===== src/rtl/de_bounce.sv =====
// Push-button debouncer: a two-flop synchroniser feeds a saturating stability counter.
// The clean output follows a new level only after STABLE_CYCLES consecutive stable cycles.
module de_bounce #(
    parameter int STABLE_CYCLES = 1000,
    parameter int CNT_W         = $clog2(STABLE_CYCLES + 1)
) (
    input  logic clk,
    input  logic n_reset,
    input  logic button_in,
    output logic DB_out
);

    localparam logic [CNT_W-1:0] CNT_MAX = CNT_W'(STABLE_CYCLES);
    localparam logic [CNT_W-1:0] CNT_ONE = CNT_W'(1);

    logic             s0;
    logic             s1;
    logic             cand;
    logic [CNT_W-1:0] cnt;

    // n_reset is active-high despite its name.
    always_ff @(posedge clk) begin
        if (n_reset) begin
            s0     <= 1'b0;
            s1     <= 1'b0;
            cand   <= 1'b0;
            cnt    <= '0;
            DB_out <= 1'b0;
        end else begin
            s0 <= button_in;
            s1 <= s0;
            // Any change of the synchronised level restarts qualification from zero.
            if (s1 != cand) begin
                cand <= s1;
                cnt  <= '0;
            end else if (cnt != CNT_MAX) begin
                cnt <= cnt + CNT_ONE;
            end else begin
                // Counter saturates; rewriting an equal level is harmless.
                DB_out <= cand;
            end
        end
    end

endmodule


===== config.mk =====
export PLATFORM = ihp-sg13g2
export DESIGN_NAME = de_bounce
export DESIGN_NICKNAME = d
export VERILOG_FILES = /design/src/rtl/de_bounce.sv
export SDC_FILE = /design/constraint.sdc
export NUM_CORES = 1
export LEC_CHECK = 0
export ABC_AREA = 1
export BUFFER_PORTS_ARGS = -buffer_cell sg13g2_buf_2
export CORE_AREA = 20 20 83 86
export DETAILED_ROUTE_END_ITERATION = 6
export DIE_AREA = 0 0 103 106
export GPL_ROUTABILITY_DRIVEN = 0
export PLACE_DENSITY_LB_ADDON = 0.15
export SYNTH_ARGS = -nofsm -noshare
export SYNTH_HDL_FRONTEND = slang
export SYNTH_SLANG_ARGS = --single-unit

===== constraint.sdc =====
create_clock -name clk -period 1.2 [get_ports clk]
set_input_delay 0.06 -clock clk [delete_from_list [all_inputs] [get_ports clk]]
set_output_delay 0.06 -clock clk [all_outputs]
set_load 0.01 [all_outputs]

==> results_tabular.tex, run 1 <==
\begin{tabular}{lr}
\hline
Metric & Value \\
\hline
\multicolumn{2}{l}{\textbf{Global route}} \\
\quad Wire length of the first global-routing pass & $\sim$2600 microns \\
\quad Number of antenna violations at the first check in global routing & 0 \\
\quad Number of global-route vias before repair & about 480 \\
\quad Maximum number of pins on one net before global-route repair & 8 \\
\quad Overall Global Routing Usage & under 10\% \\
\quad Leftover overflow at the end of global routing & 0 \\
\multicolumn{2}{l}{\textbf{Die}} \\
\quad Starting Density & a little under a third \\
\quad Chip Height & 106 microns \\
\quad Die area & $\sim$11,000 sq um \\
\quad Tap cell count & 0 \\
\quad Die W & 103 microns \\
\quad Row cnt & 16 \\
\quad Core region area & 3770 sq um \\
\quad Top-level I/O count & 4 \\
\multicolumn{2}{l}{\textbf{Clock tree}} \\
\quad Number of setup buffers added after CTS & 0 \\
\quad Number of hold buffers added after cts & 0 \\
\quad Clock edge transition at the registers on the reported setup and hold paths & roughly 80 ps \\
\quad Post\_cts resized & 0 \\
\quad Number of sinks handled by clock tree synthesis & 14 \\
\quad Htree depth & 1 \\
\quad Insertion delay of the later-clocked pin in the worst-skew pair & 170 ps \\
\quad Clock tree from TritonCTS & done \\
\quad Clock buffers created by TritonCTS & 3 \\
\quad Clock root buffer master & sg13g2\_buf\_2 \\
\quad Clock buffer depth & 2 \\
\multicolumn{2}{l}{\textbf{Power}} \\
\quad Share of power burned in the clock network & $\sim$17\% \\
\quad Sw Share & 13.5\% \\
\quad Total power & 806 uW \\
\quad Proportion of power drawn by flip-flops and latches & roughly four fifths \\
\quad Max IR drop VDD & between 5000 and 6000 uV \\
\quad Power density over the cells & about 600 nW/um\^{}2 \\
\quad Combinational Power Share & 3.2\% \\
\quad Switching power summed over all nets & roughly 110 uW \\
\quad P\_leak & between 150 and 200 nW \\
\quad Int Power & 697 uW \\
\multicolumn{2}{l}{\textbf{Critical path}} \\
\quad Max stage delay cell, worst path & sg13g2\_dfrbpq\_1 \\
\quad Crit path DAT & 1060 ps \\
\quad Endpoint kind of the worst setup timing path & flip-flop \\
\quad Buffer and inverter count on the worst path & 0 \\
\quad Cell family contributing the most delay on the critical path & simple AND/OR/NAND/NOR gates \\
\quad CP max FO & 7 \\
\quad Required time of the worst setup path & around 1300 ps \\
\quad Cells traversed along the worst timing path & nand3\_1 > nor3\_2 > nand3\_1 > nand2\_1 > nand2\_1 > nor2\_2 \\
\quad Startpoint-to-endpoint class of the critical path & flip-flop to flip-flop \\
\quad Delay contributed by the slowest stage of the critical path & between 200 and 250 ps \\
\quad Type of origin of the critical path & flip-flop \\
\multicolumn{2}{l}{\textbf{Logic synthesis}} \\
\quad Warning count from the yosys run & 1 \\
\quad Area of the mapped netlist & roughly 1200 sq um \\
\quad Mean Syn Cell Area & $\sim$16 sq um \\
\quad Register bit total from synthesis & 14 \\
\quad Number of cells produced by synthesis & 73 \\
\quad Cell variety after synth & 19 \\
\quad Post-synthesis sequential area ratio & 58.7\% \\
\multicolumn{2}{l}{\textbf{STA}} \\
\quad Pins over their fanout limit & 0 \\
\quad Post-route worst setup slack & a little over 200 ps \\
\quad Count of endpoints failing hold in the final timing report & 0 \\
\quad Transition time at the pin with the least slew margin & roughly 220 ps \\
\quad Final clock skew & around 2.7 ps \\
\quad Shortest clock period the worst path allows after layout & roughly 1000 ps \\
\quad Max-Slew Margin vs Limit & roughly nine tenths \\
\quad Unrepaired setup endpoints after global routing & no \\
\quad Worst hold slack across all endpoints & between 20 and 25 ps \\
\quad Setup violations, final & 0 \\
\quad Total negative slack for setup checks & 0 ps \\
\quad Number of max-slew violations in the final report & 0 \\
\quad Period utilisation layout & around 83\% \\
\quad Achievable Freq & between 1000 and 1500 MHz \\
\multicolumn{2}{l}{\textbf{Drt}} \\
\quad DR pass1 iterations & 3 \\
\quad Residual DRC & 0 \\
\quad Via count of the routed design & approximately 460 \\
\quad Detailed-routing wirelength on Metal2 & $\sim$820 microns \\
\quad Routed length on Metal4 & 31 microns \\
\quad Iter 0 DRT Violations & 17 \\
\quad Final wirelength & roughly 1400 microns \\
\quad Routed length on Metal3 & $\sim$570 microns \\
\quad Via-per-instance ratio & 4.96 \\
\quad Mean routed wirelength per cell & around 15 microns \\
\quad Max layer used & Metal4 \\
\quad Count of antenna-violating nets left after detailed routing & 0 \\
\multicolumn{2}{l}{\textbf{Final layout}} \\
\quad Commonest cells after routing, fill and taps aside & 14 x sg13g2\_dfrbpq\_1, 14 x sg13g2\_tiehi, 13 x sg13g2\_nor2\_1 \\
\quad Growth of design area from synthesis to finish & 12.7\% \\
\quad Fraction of final layout cells with drive strength greater than 1 & about a tenth \\
\quad Share of the core filled with cells in the final layout & around a third \\
\quad Post-route non-filler standard cell count & just over 90 \\
\quad Final std cell area, no fill & between 1000 and 1500 sq um \\
\quad Antenna diodes & 0 \\
\quad Number of nets at the end of the flow & between 90 and 100 \\
\multicolumn{2}{l}{\textbf{Place}} \\
\quad Placed instance area & 1290 sq um \\
\quad HPWL Detailed & approximately 1100 microns \\
\quad Worst setup slack before clock tree synthesis & between 200 and 250 ps \\
\quad Buffers added on ports & 3 \\
\quad Count of placed standard cells including taps & between 80 and 90 \\
\multicolumn{2}{l}{\textbf{Flow run}} \\
\quad Max cap viols & 0 \\
\multicolumn{2}{l}{\textbf{Run status}} \\
\quad Result of the run & finished, final reports clean \\
\multicolumn{2}{l}{\textbf{Hold path}} \\
\quad Class of the worst hold path & primary input to flip-flop \\
\hline
\end{tabular}
## worst paths after layout
| check | from | end | slack (ps) | cells past startpoint |
|---|---|---|---|---|
| max | cnt[0] | cnt[8] | 200 | 6 |
| min | n_reset | cand | 20 | 2 |
| max reg2reg | cnt[0] | cnt[8] | 200 | 6 |
| min reg2reg | s0 | s1 | 270 | 1 |
## worst register-to-register path, stage delays in order, from the launching register on
cell	delay [ps]
sg13g2_dfrbpq_1	230
sg13g2_nand3_1	140
sg13g2_nor3_2	210
sg13g2_nand3_1	140
sg13g2_nand2_1	50
sg13g2_nand2_1	60
sg13g2_nor2_2	50
## state kept, by name, indices dropped and copies added (netlist names)
register and flops:
cnt 10, DB_out 1, s0 1, cand 1, s1 1
## per-layer routing
metal / GRT usage (%) / vias up
Metal5: 0 / -
Metal3: 3.29 / 6
Metal4: 0 / 0
Metal2: 5.89 / 183
Metal1: - / 267
## cell families (layout without fill, tap and decap cells)
logic type | after synthesis | in the layout | share of synthesized area (%)
AND/OR/NAND/NOR | 43 | 43 | 31.7
other | 1 | 14 | 0.621
XOR/XNOR | 1 | 1 | 1.24
flip-flops | 14 | 14 | 58.7
AO/OA/AOI/OAI | 4 | 4 | 3.11
buffers and inverters | 10 | 16 | 4.66
## final cells by class
type | count | area (sq um)
Sequential cell | 14 | 686
Inverter | 10 | 54.4
Fill cell | 261 | 2460
Tie cell | 14 | 102
Clock buffer | 3 | 27.2
Timing Repair Buffer | 3 | 27.2
Multi-Input combinational cell | 48 | 421
## synth_stat cells, drive strengths merged
cell | n | area share (%)
dfrbpq | 14 | 59
nor2 | 14 | 9.0
inv | 10 | 4.7
nand2 | 8 | 5.0
nor3 | 6 | 5.3
nand3 | 5 | 3.9
a21oi | 3 | 2.3
nor2b | 3 | 2.3
and2 | 2 | 1.6
and3 | 1 | 1.1
nand2b | 1 | 0.78
nand4 | 1 | 0.93
nor4 | 1 | 0.93
o21ai | 1 | 0.78
or2 | 1 | 0.93
tiehi | 1 | 0.62
xor2 | 1 | 1.2
## power by group through the flow
stage / Combinational, mW / Clock [mW] / Sequential [mW]
6_report: 0.0259 / 0.138 / 0.642
5_1_grt: 0.0299 / 0.160 / 0.641
4_1_cts: 0.0258 / 0.148 / 0.641
3_5_place_dp: 0.0258 / 0 / 0.656
3_3_place_gp: 0.0259 / 0 / 0.655
2_1_floorplan: 0.0197 / 0 / 0.654
Note: power is estimated with default switching activity, not from simulation.
==> run 2, diff against run 1 <==
clock period = 0.9 ns   (was 1.2 ns; I/O delays follow)
==> run 2 against run 1 <==
The run now ends with negative setup slack unresolved; sequential cell count unchanged; cell count increased by 17%; hold slack improved by 240 ps; utilization increased by 4.6 points; first-iteration DRC count increased by 71%; maximum frequency increased by 11%; global-route usage about the same; largest power group unchanged; highest routed layer unchanged.
==> results_tabular.tex, run 2 (synthesis gave the netlist of run 1 again) <==
\begin{tabular}{lr}
\hline
Metric & Value \\
\hline
\multicolumn{2}{l}{\textbf{Global route}} \\
\quad Metal2 global-route usage & 6.16\% \\
\quad Metal4 layer usage reported by global route & 0\% \\
\quad Number of antenna violations at the first check in global routing & 0 \\
\quad Number of global-route vias before repair & between 400 and 500 \\
\quad Metal3 layer usage reported by global route & between 3 and 4\% \\
\quad Leftover overflow at the end of global routing & 0 \\
\quad Wire length of the first global-routing pass & around 2600 microns \\
\quad Maximum number of pins on one net before global-route repair & 8 \\
\quad Global route hottest layer & Metal2 \\
\quad Overall Global Routing Usage & about 2.2\% \\
\multicolumn{2}{l}{\textbf{STA}} \\
\quad Achievable Freq & $\sim$1100 MHz \\
\quad Setup violations, final & 1 \\
\quad Unrepaired setup endpoints after global routing & yes \\
\quad Shortest clock period the worst path allows after layout & between 900 and 1000 ps \\
\quad Transition time at the pin with the least slew margin & 199 ps \\
\quad Final clock skew & 13.7 ps \\
\quad Count of endpoints failing hold in the final timing report & 0 \\
\quad Number of max-slew violations in the final report & 0 \\
\quad Post-route worst setup slack & -0.0536 ps \\
\quad Period utilisation layout & 100\% \\
\quad Pins over their fanout limit & 0 \\
\quad Total negative slack for setup checks & -0.0536 ps \\
\quad Max-Slew Margin vs Limit & between 90\% and 100\% \\
\multicolumn{2}{l}{\textbf{Clock tree}} \\
\quad Insertion delay of the later-clocked pin in the worst-skew pair & approximately 180 ps \\
\quad Clock edge transition at the registers on the reported setup and hold paths & roughly 80 ps \\
\quad Htree depth & 1 \\
\quad Clock root buffer master & sg13g2\_buf\_2 \\
\quad Clock buffers created by TritonCTS & 3 \\
\quad Number of sinks handled by clock tree synthesis & 14 \\
\quad Clock tree from TritonCTS & done \\
\quad Clock buffer depth & 2 \\
\multicolumn{2}{l}{\textbf{Die}} \\
\quad Tap cell count & 0 \\
\quad Chip Height & around 110 microns \\
\quad Starting Density & roughly 31\% \\
\quad Core region area & 3770 sq um \\
\quad Row cnt & 16 \\
\quad Die W & a little over 100 microns \\
\quad Die area & 10,900 sq um \\
\quad Top-level I/O count & 4 \\
\multicolumn{2}{l}{\textbf{Final layout}} \\
\quad Flip-flop count of the largest register, all copies and words added & 10 \\
\quad Number of filler cells placed in the layout & approximately 250 \\
\quad Growth of design area from synthesis to finish & 27.5\% \\
\quad Most common library cell in the layout ignoring fill and taps & sg13g2\_tiehi \\
\quad Fraction of final layout cells with drive strength greater than 1 & a little under a fifth \\
\quad Sequential Area & between 600 and 700 sq um \\
\quad Antenna diodes & 0 \\
\quad Largest register by flop count & cnt \\
\quad Area of the multi-input gates & roughly 450 sq um \\
\quad Commonest cells after routing, fill and taps aside & 14 x sg13g2\_tiehi, 13 x sg13g2\_buf\_1, 11 x sg13g2\_dfrbpq\_1, 11 x sg13g2\_nor2\_1, 8 x sg13g2\_nand2\_1 \\
\quad Number of nets at the end of the flow & around 110 \\
\quad Share of the core filled with cells in the final layout & roughly two fifths \\
\multicolumn{2}{l}{\textbf{Critical path}} \\
\quad CP max FO & 7 \\
\quad Endpoint kind of the worst setup timing path & flip-flop \\
\quad Type of origin of the critical path & flip-flop \\
\quad Critical path endpoint & cnt[8] \\
\quad Number of cells on the worst reg-to-reg path & 6 \\
\quad Startpoint-to-endpoint class of the critical path & flip-flop to flip-flop \\
\quad Crit path DAT & around 970 ps \\
\quad Reg-to-reg critical path endpoint & cnt[8] \\
\quad Reg-to-reg slack, setup & -0.05 ps \\
\quad Launch instance of the worst register-to-register path & cnt[2] \\
\quad Required time of the worst setup path & slightly below 1000 ps \\
\quad Worst setup path startpoint & cnt[2] \\
\multicolumn{2}{l}{\textbf{Power}} \\
\quad Switching power summed over all nets & between 150 and 200 uW \\
\quad Combinational Power Share & under 10\% \\
\quad Power density over the cells & 736 nW/um\^{}2 \\
\quad Share of power burned in the clock network & about 17\% \\
\quad Int Power & roughly 940 uW \\
\quad Sw Share & between 10\% and 20\% \\
\quad P\_leak & 147 nW \\
\quad Max IR drop VDD & around 3500 uV \\
\quad Proportion of power drawn by flip-flops and latches & about four fifths \\
\quad Total power & approximately 1.1 mW \\
\multicolumn{2}{l}{\textbf{Drt}} \\
\quad Via-per-instance ratio & 4.54 \\
\quad Mean routed wirelength per cell & 14.5 microns \\
\quad Count of antenna-violating nets left after detailed routing & 0 \\
\quad Via count of the routed design & just under 500 \\
\quad DR pass1 iterations & 4 \\
\quad Final wirelength & 1570 microns \\
\quad Iter 0 DRT Violations & 29 \\
\quad Residual DRC & 0 \\
\multicolumn{2}{l}{\textbf{Place}} \\
\quad HPWL Detailed & about 1200 microns \\
\quad Worst setup slack before clock tree synthesis & -27.1 ps \\
\quad Buffers added on ports & 3 \\
\multicolumn{2}{l}{\textbf{Run status}} \\
\quad Result of the run & finished with violations \\
\quad Failing checks & negative setup slack \\
\multicolumn{2}{l}{\textbf{Hold path}} \\
\quad Class of the worst hold path & flip-flop to flip-flop \\
\multicolumn{2}{l}{\textbf{Flow run}} \\
\quad Max cap viols & 0 \\
\hline
\end{tabular}
run 2: cell count changes in the layout (fill, tap and decap cells not counted), moves of 2 or more:
cell / previous run / this run
sg13g2_buf_1: 0 / 13
sg13g2_dfrbpq_2: 0 / 3
sg13g2_nor2_2: 1 / 3
sg13g2_inv_2: 0 / 3
sg13g2_nor2_1: 13 / 11
sg13g2_inv_1: 10 / 7
sg13g2_dfrbpq_1: 14 / 11
sg13g2_dlygate4sd3_1: 0 / 2
run 2: worst min path at each step:
stage              start    to  slack, ps  depth (start not counted)
2_1_floorplan    n_reset  cand        100                          1
3_3_place_gp     n_reset    s1        200                          2
3_5_place_dp   button_in    s0        200                          2
4_1_cts          n_reset  cand          1                          2
5_1_grt               s0    s1        280                          1
6_report              s0    s1        270                          1
run 2: what timing repair did:
item                                    4_1_cts  5_1_grt
endpoints found under the hold margin         0        2
gates resized for setup                       2        8
setup buffers                                 2        5
endpoints found under the setup margin        6        8
cloned                                        0        0
hold buffers                                  0        2
pin swaps                                     3        6
run 2: cell type report:
| cell class | instances | share of cell area (%) |
|---|---|---|
| flip-flops and latches | 14 | 46.4 |
| multi-input cells | 48 | 30.0 |
| repair buffers | 19 | 11.0 |
| tie cells | 14 | 6.82 |
| inverters | 10 | 4.02 |
| clock buffers | 3 | 1.83 |
run 2: routing by layer:
layer / share of wire, % / vias to the layer above / routed length, microns
Metal5: 0 / - / 0
Metal4: 0.32 / 0 / 5
Metal3: 37 / 2 / 574
Metal2: 63 / 190 / 990
Metal1: - / 298 / -
run 2: power by group through the flow:
stage          sequential (mW)  clock (mW)  combinational [mW]
4_1_cts                  0.854       0.201              0.0419
5_1_grt                  0.854       0.221              0.0597
6_report                 0.856       0.188              0.0517
3_3_place_gp             0.872           0              0.0421
2_1_floorplan            0.872           0              0.0263
3_5_place_dp             0.873           0              0.0417
run 2: critical path, cell delays in order (launching register included):
cell             delay, ps
sg13g2_dfrbpq_2        220
sg13g2_nand3_1         100
sg13g2_nor3_2          190
sg13g2_nand3_1         130
sg13g2_nand2_1          50
sg13g2_nand2_1          60
sg13g2_nor2_2           40
run 2: stage by stage:
| step | instances | area (sq um) | hold slack (ps) |
|---|---|---|---|
| finish | 108 | 1490 | 269 |
| floorplan | 86 | 1260 | 97.8 |
| detailed placement | 96 | 1340 | 199 |
| global route | 108 | 1490 | 279 |
| global placement | 96 | 1340 | 195 |
| CTS | 101 | 1390 | 1.40 |
==> run 3, diff against run 2 <==
RECOVER_POWER = 25   (was not set)
==> run 3 against run 2 <==
The run still ends with negative setup slack unresolved; design area shrank 0.12%; sequential share of layout area increased by 0.056 points; clock skew is essentially flat; clock power about the same; register-to-register slack barely moved; critical endpoint unchanged; utilization hardly changed; power barely moved; wire length about the same; sequential cell count unchanged.
==> results_tabular.tex, run 3 (synthesis gave the netlist of run 1 again) <==
\begin{tabular}{lr}
\hline
Metric & Value \\
\hline
\multicolumn{2}{l}{\textbf{Critical path}} \\
\quad Delay contributed by the slowest stage of the critical path & approximately 220 ps \\
\quad CP max FO & 7 \\
\quad Cells traversed along the worst timing path & nand3\_1 > nor3\_2 > nand3\_1 > nand2\_1 > nand2\_1 > nor2\_2 \\
\quad Type of origin of the critical path & flip-flop \\
\quad Endpoint kind of the worst setup timing path & flip-flop \\
\quad Startpoint-to-endpoint class of the critical path & flip-flop to flip-flop \\
\quad Cell family contributing the most delay on the critical path & simple AND/OR/NAND/NOR gates \\
\quad Buffer and inverter count on the worst path & 0 \\
\quad Max stage delay cell, worst path & sg13g2\_dfrbpq\_2 \\
\quad Required time of the worst setup path & 970 ps \\
\quad Crit path DAT & just under 1000 ps \\
\multicolumn{2}{l}{\textbf{Drt}} \\
\quad Via-per-instance ratio & roughly 4.5 \\
\quad Routed length on Metal4 & about 5 microns \\
\quad Count of antenna-violating nets left after detailed routing & 0 \\
\quad Via count of the routed design & around 490 \\
\quad Detailed-routing wirelength on Metal2 & 988 microns \\
\quad Final wirelength & between 1500 and 2000 microns \\
\quad Residual DRC & 0 \\
\quad Routed length on Metal3 & approximately 580 microns \\
\quad DR pass1 iterations & 4 \\
\quad Iter 0 DRT Violations & 29 \\
\quad Mean routed wirelength per cell & approximately 15 microns \\
\multicolumn{2}{l}{\textbf{Clock tree}} \\
\quad Htree depth & 1 \\
\quad Clock tree from TritonCTS & done \\
\quad Clock buffer depth & 2 \\
\quad Clock root buffer master & sg13g2\_buf\_2 \\
\quad Number of sinks handled by clock tree synthesis & 14 \\
\quad Insertion delay of the later-clocked pin in the worst-skew pair & roughly 180 ps \\
\quad Clock edge transition at the registers on the reported setup and hold paths & 80 ps \\
\quad Clock buffers created by TritonCTS & 3 \\
\multicolumn{2}{l}{\textbf{Global route}} \\
\quad Wire length of the first global-routing pass & about 2600 microns \\
\quad Number of antenna violations at the first check in global routing & 0 \\
\quad Maximum number of pins on one net before global-route repair & 8 \\
\quad Overall Global Routing Usage & 2.19\% \\
\quad Number of global-route vias before repair & 488 \\
\quad Leftover overflow at the end of global routing & 0 \\
\multicolumn{2}{l}{\textbf{STA}} \\
\quad Total negative slack for setup checks & -0.0535 ps \\
\quad Final clock skew & about 14 ps \\
\quad Post-route worst setup slack & -0.0535 ps \\
\quad Period utilisation layout & 100\% \\
\quad Shortest clock period the worst path allows after layout & between 900 and 1000 ps \\
\quad Number of max-slew violations in the final report & 0 \\
\quad Achievable Freq & 1110 MHz \\
\quad Pins over their fanout limit & 0 \\
\quad Count of endpoints failing hold in the final timing report & 0 \\
\quad Unrepaired setup endpoints after global routing & yes \\
\quad Worst hold slack across all endpoints & between 200 and 300 ps \\
\quad Setup violations, final & 1 \\
\quad Max-Slew Margin vs Limit & slightly above 90\% \\
\quad Transition time at the pin with the least slew margin & between 150 and 200 ps \\
\multicolumn{2}{l}{\textbf{Power}} \\
\quad Combinational Power Share & around 4.7\% \\
\quad Switching power summed over all nets & between 150 and 200 uW \\
\quad Power density over the cells & roughly 740 nW/um\^{}2 \\
\quad Sw Share & $\sim$14\% \\
\quad Int Power & 942 uW \\
\quad Share of power burned in the clock network & between 15 and 20\% \\
\quad Max IR drop VDD & 3490 uV \\
\quad Total power & approximately 1.1 mW \\
\quad Proportion of power drawn by flip-flops and latches & roughly 78\% \\
\quad P\_leak & 147 nW \\
\multicolumn{2}{l}{\textbf{Run status}} \\
\quad Result of the run & finished with violations \\
\quad Failing checks & negative setup slack \\
\multicolumn{2}{l}{\textbf{Die}} \\
\quad Chip Height & 106 microns \\
\quad Die W & roughly 100 microns \\
\quad Die area & roughly 11,000 sq um \\
\quad Row cnt & 16 \\
\quad Tap cell count & 0 \\
\quad Top-level I/O count & 4 \\
\quad Core region area & 3770 sq um \\
\quad Starting Density & between 30\% and 40\% \\
\multicolumn{2}{l}{\textbf{Flow run}} \\
\quad Max cap viols & 0 \\
\multicolumn{2}{l}{\textbf{Final layout}} \\
\quad Post-route non-filler standard cell count & 108 \\
\quad Sequential Area & between 600 and 700 sq um \\
\quad Number of nets at the end of the flow & 113 \\
\quad Growth of design area from synthesis to finish & 27.3\% \\
\quad Final std cell area, no fill & about 1500 sq um \\
\quad Area of the multi-input gates & between 400 and 500 sq um \\
\quad Commonest cells after routing, fill and taps aside & 14 x sg13g2\_tiehi, 14 x sg13g2\_buf\_1, 11 x sg13g2\_dfrbpq\_1, 11 x sg13g2\_nor2\_1, 8 x sg13g2\_nand2\_1 \\
\quad Number of filler cells placed in the layout & about 250 \\
\quad Largest register by flop count & cnt \\
\quad Antenna diodes & 0 \\
\quad Flip-flop count of the largest register, all copies and words added & 10 \\
\quad Fraction of final layout cells with drive strength greater than 1 & $\sim$18\% \\
\multicolumn{2}{l}{\textbf{Place}} \\
\quad Buffers added on ports & 3 \\
\quad Placed instance area & around 1300 sq um \\
\quad Count of placed standard cells including taps & 96 \\
\quad HPWL Detailed & 1220 microns \\
\multicolumn{2}{l}{\textbf{Hold path}} \\
\quad Class of the worst hold path & flip-flop to flip-flop \\
\hline
\end{tabular}
## run 3: cell types whose count changed in the layout (fill, tap and decap cells not counted)
cell,before,now
sg13g2_buf_2,7,6
sg13g2_buf_1,13,14
## run 3: per-stage QoR
stage / worst slack [ps] / util (%)
6_report: -0.0535 / 39.4
3_5_place_dp: -27.1 / 35.6
2_1_floorplan: 39.1 / -
3_3_place_gp: -29.3 / 35.6
5_1_grt: -80.4 / 39.4
4_1_cts: -44.1 / 36.8
## run 3: worst register-to-register path, delay by kind of cell (launching register included)
kind,cells,stage delay [ps]
AND/OR/NAND/NOR,6,570
flip-flops,1,220
## run 3: per-layer routing
layer   GRT usage [%]  up-vias  part of all wire, %
Metal5              0        -                    0
Metal4              0        0                 0.32
Metal3           3.06        2                   37
Metal2           6.16      191                   63
Metal1              -      298                    -
## run 3: final cells by class
type	instances	area share, %
Sequential cell	14	46.5
Multi-Input combinational cell	48	30.0
Timing Repair Buffer	19	10.9
Tie cell	14	6.83
Inverter	10	4.02
Clock buffer	3	1.83
## run 3: power by group through the flow
stage / registers [mW] / logic, mW / clock network (mW)
2_1_floorplan: 0.872 / 0.0263 / 0
3_3_place_gp: 0.872 / 0.0421 / 0
3_5_place_dp: 0.873 / 0.0417 / 0
4_1_cts: 0.854 / 0.0419 / 0.201
5_1_grt: 0.854 / 0.0592 / 0.221
6_report: 0.856 / 0.0512 / 0.188
## run 3: final timing paths
path	depth (start not counted)	slack (ps)	start	endpoint
setup reg to reg	6	-0.05	cnt[2]	cnt[8]
setup / recovery	6	-0.05	cnt[2]	cnt[8]
hold reg to reg	1	270	s0	s1
hold / removal	1	270	s0	s1
## run 3: what timing repair did
| action | in CTS | in global routing |
|---|---|---|
| pin swaps | 3 | 6 |
| gates resized for setup | 2 | 8 |
| hold buffers | 0 | 2 |
| hold endpoints to repair | 0 | 2 |
| endpoints found under the setup margin | 6 | 8 |
| setup buffers | 2 | 5 |
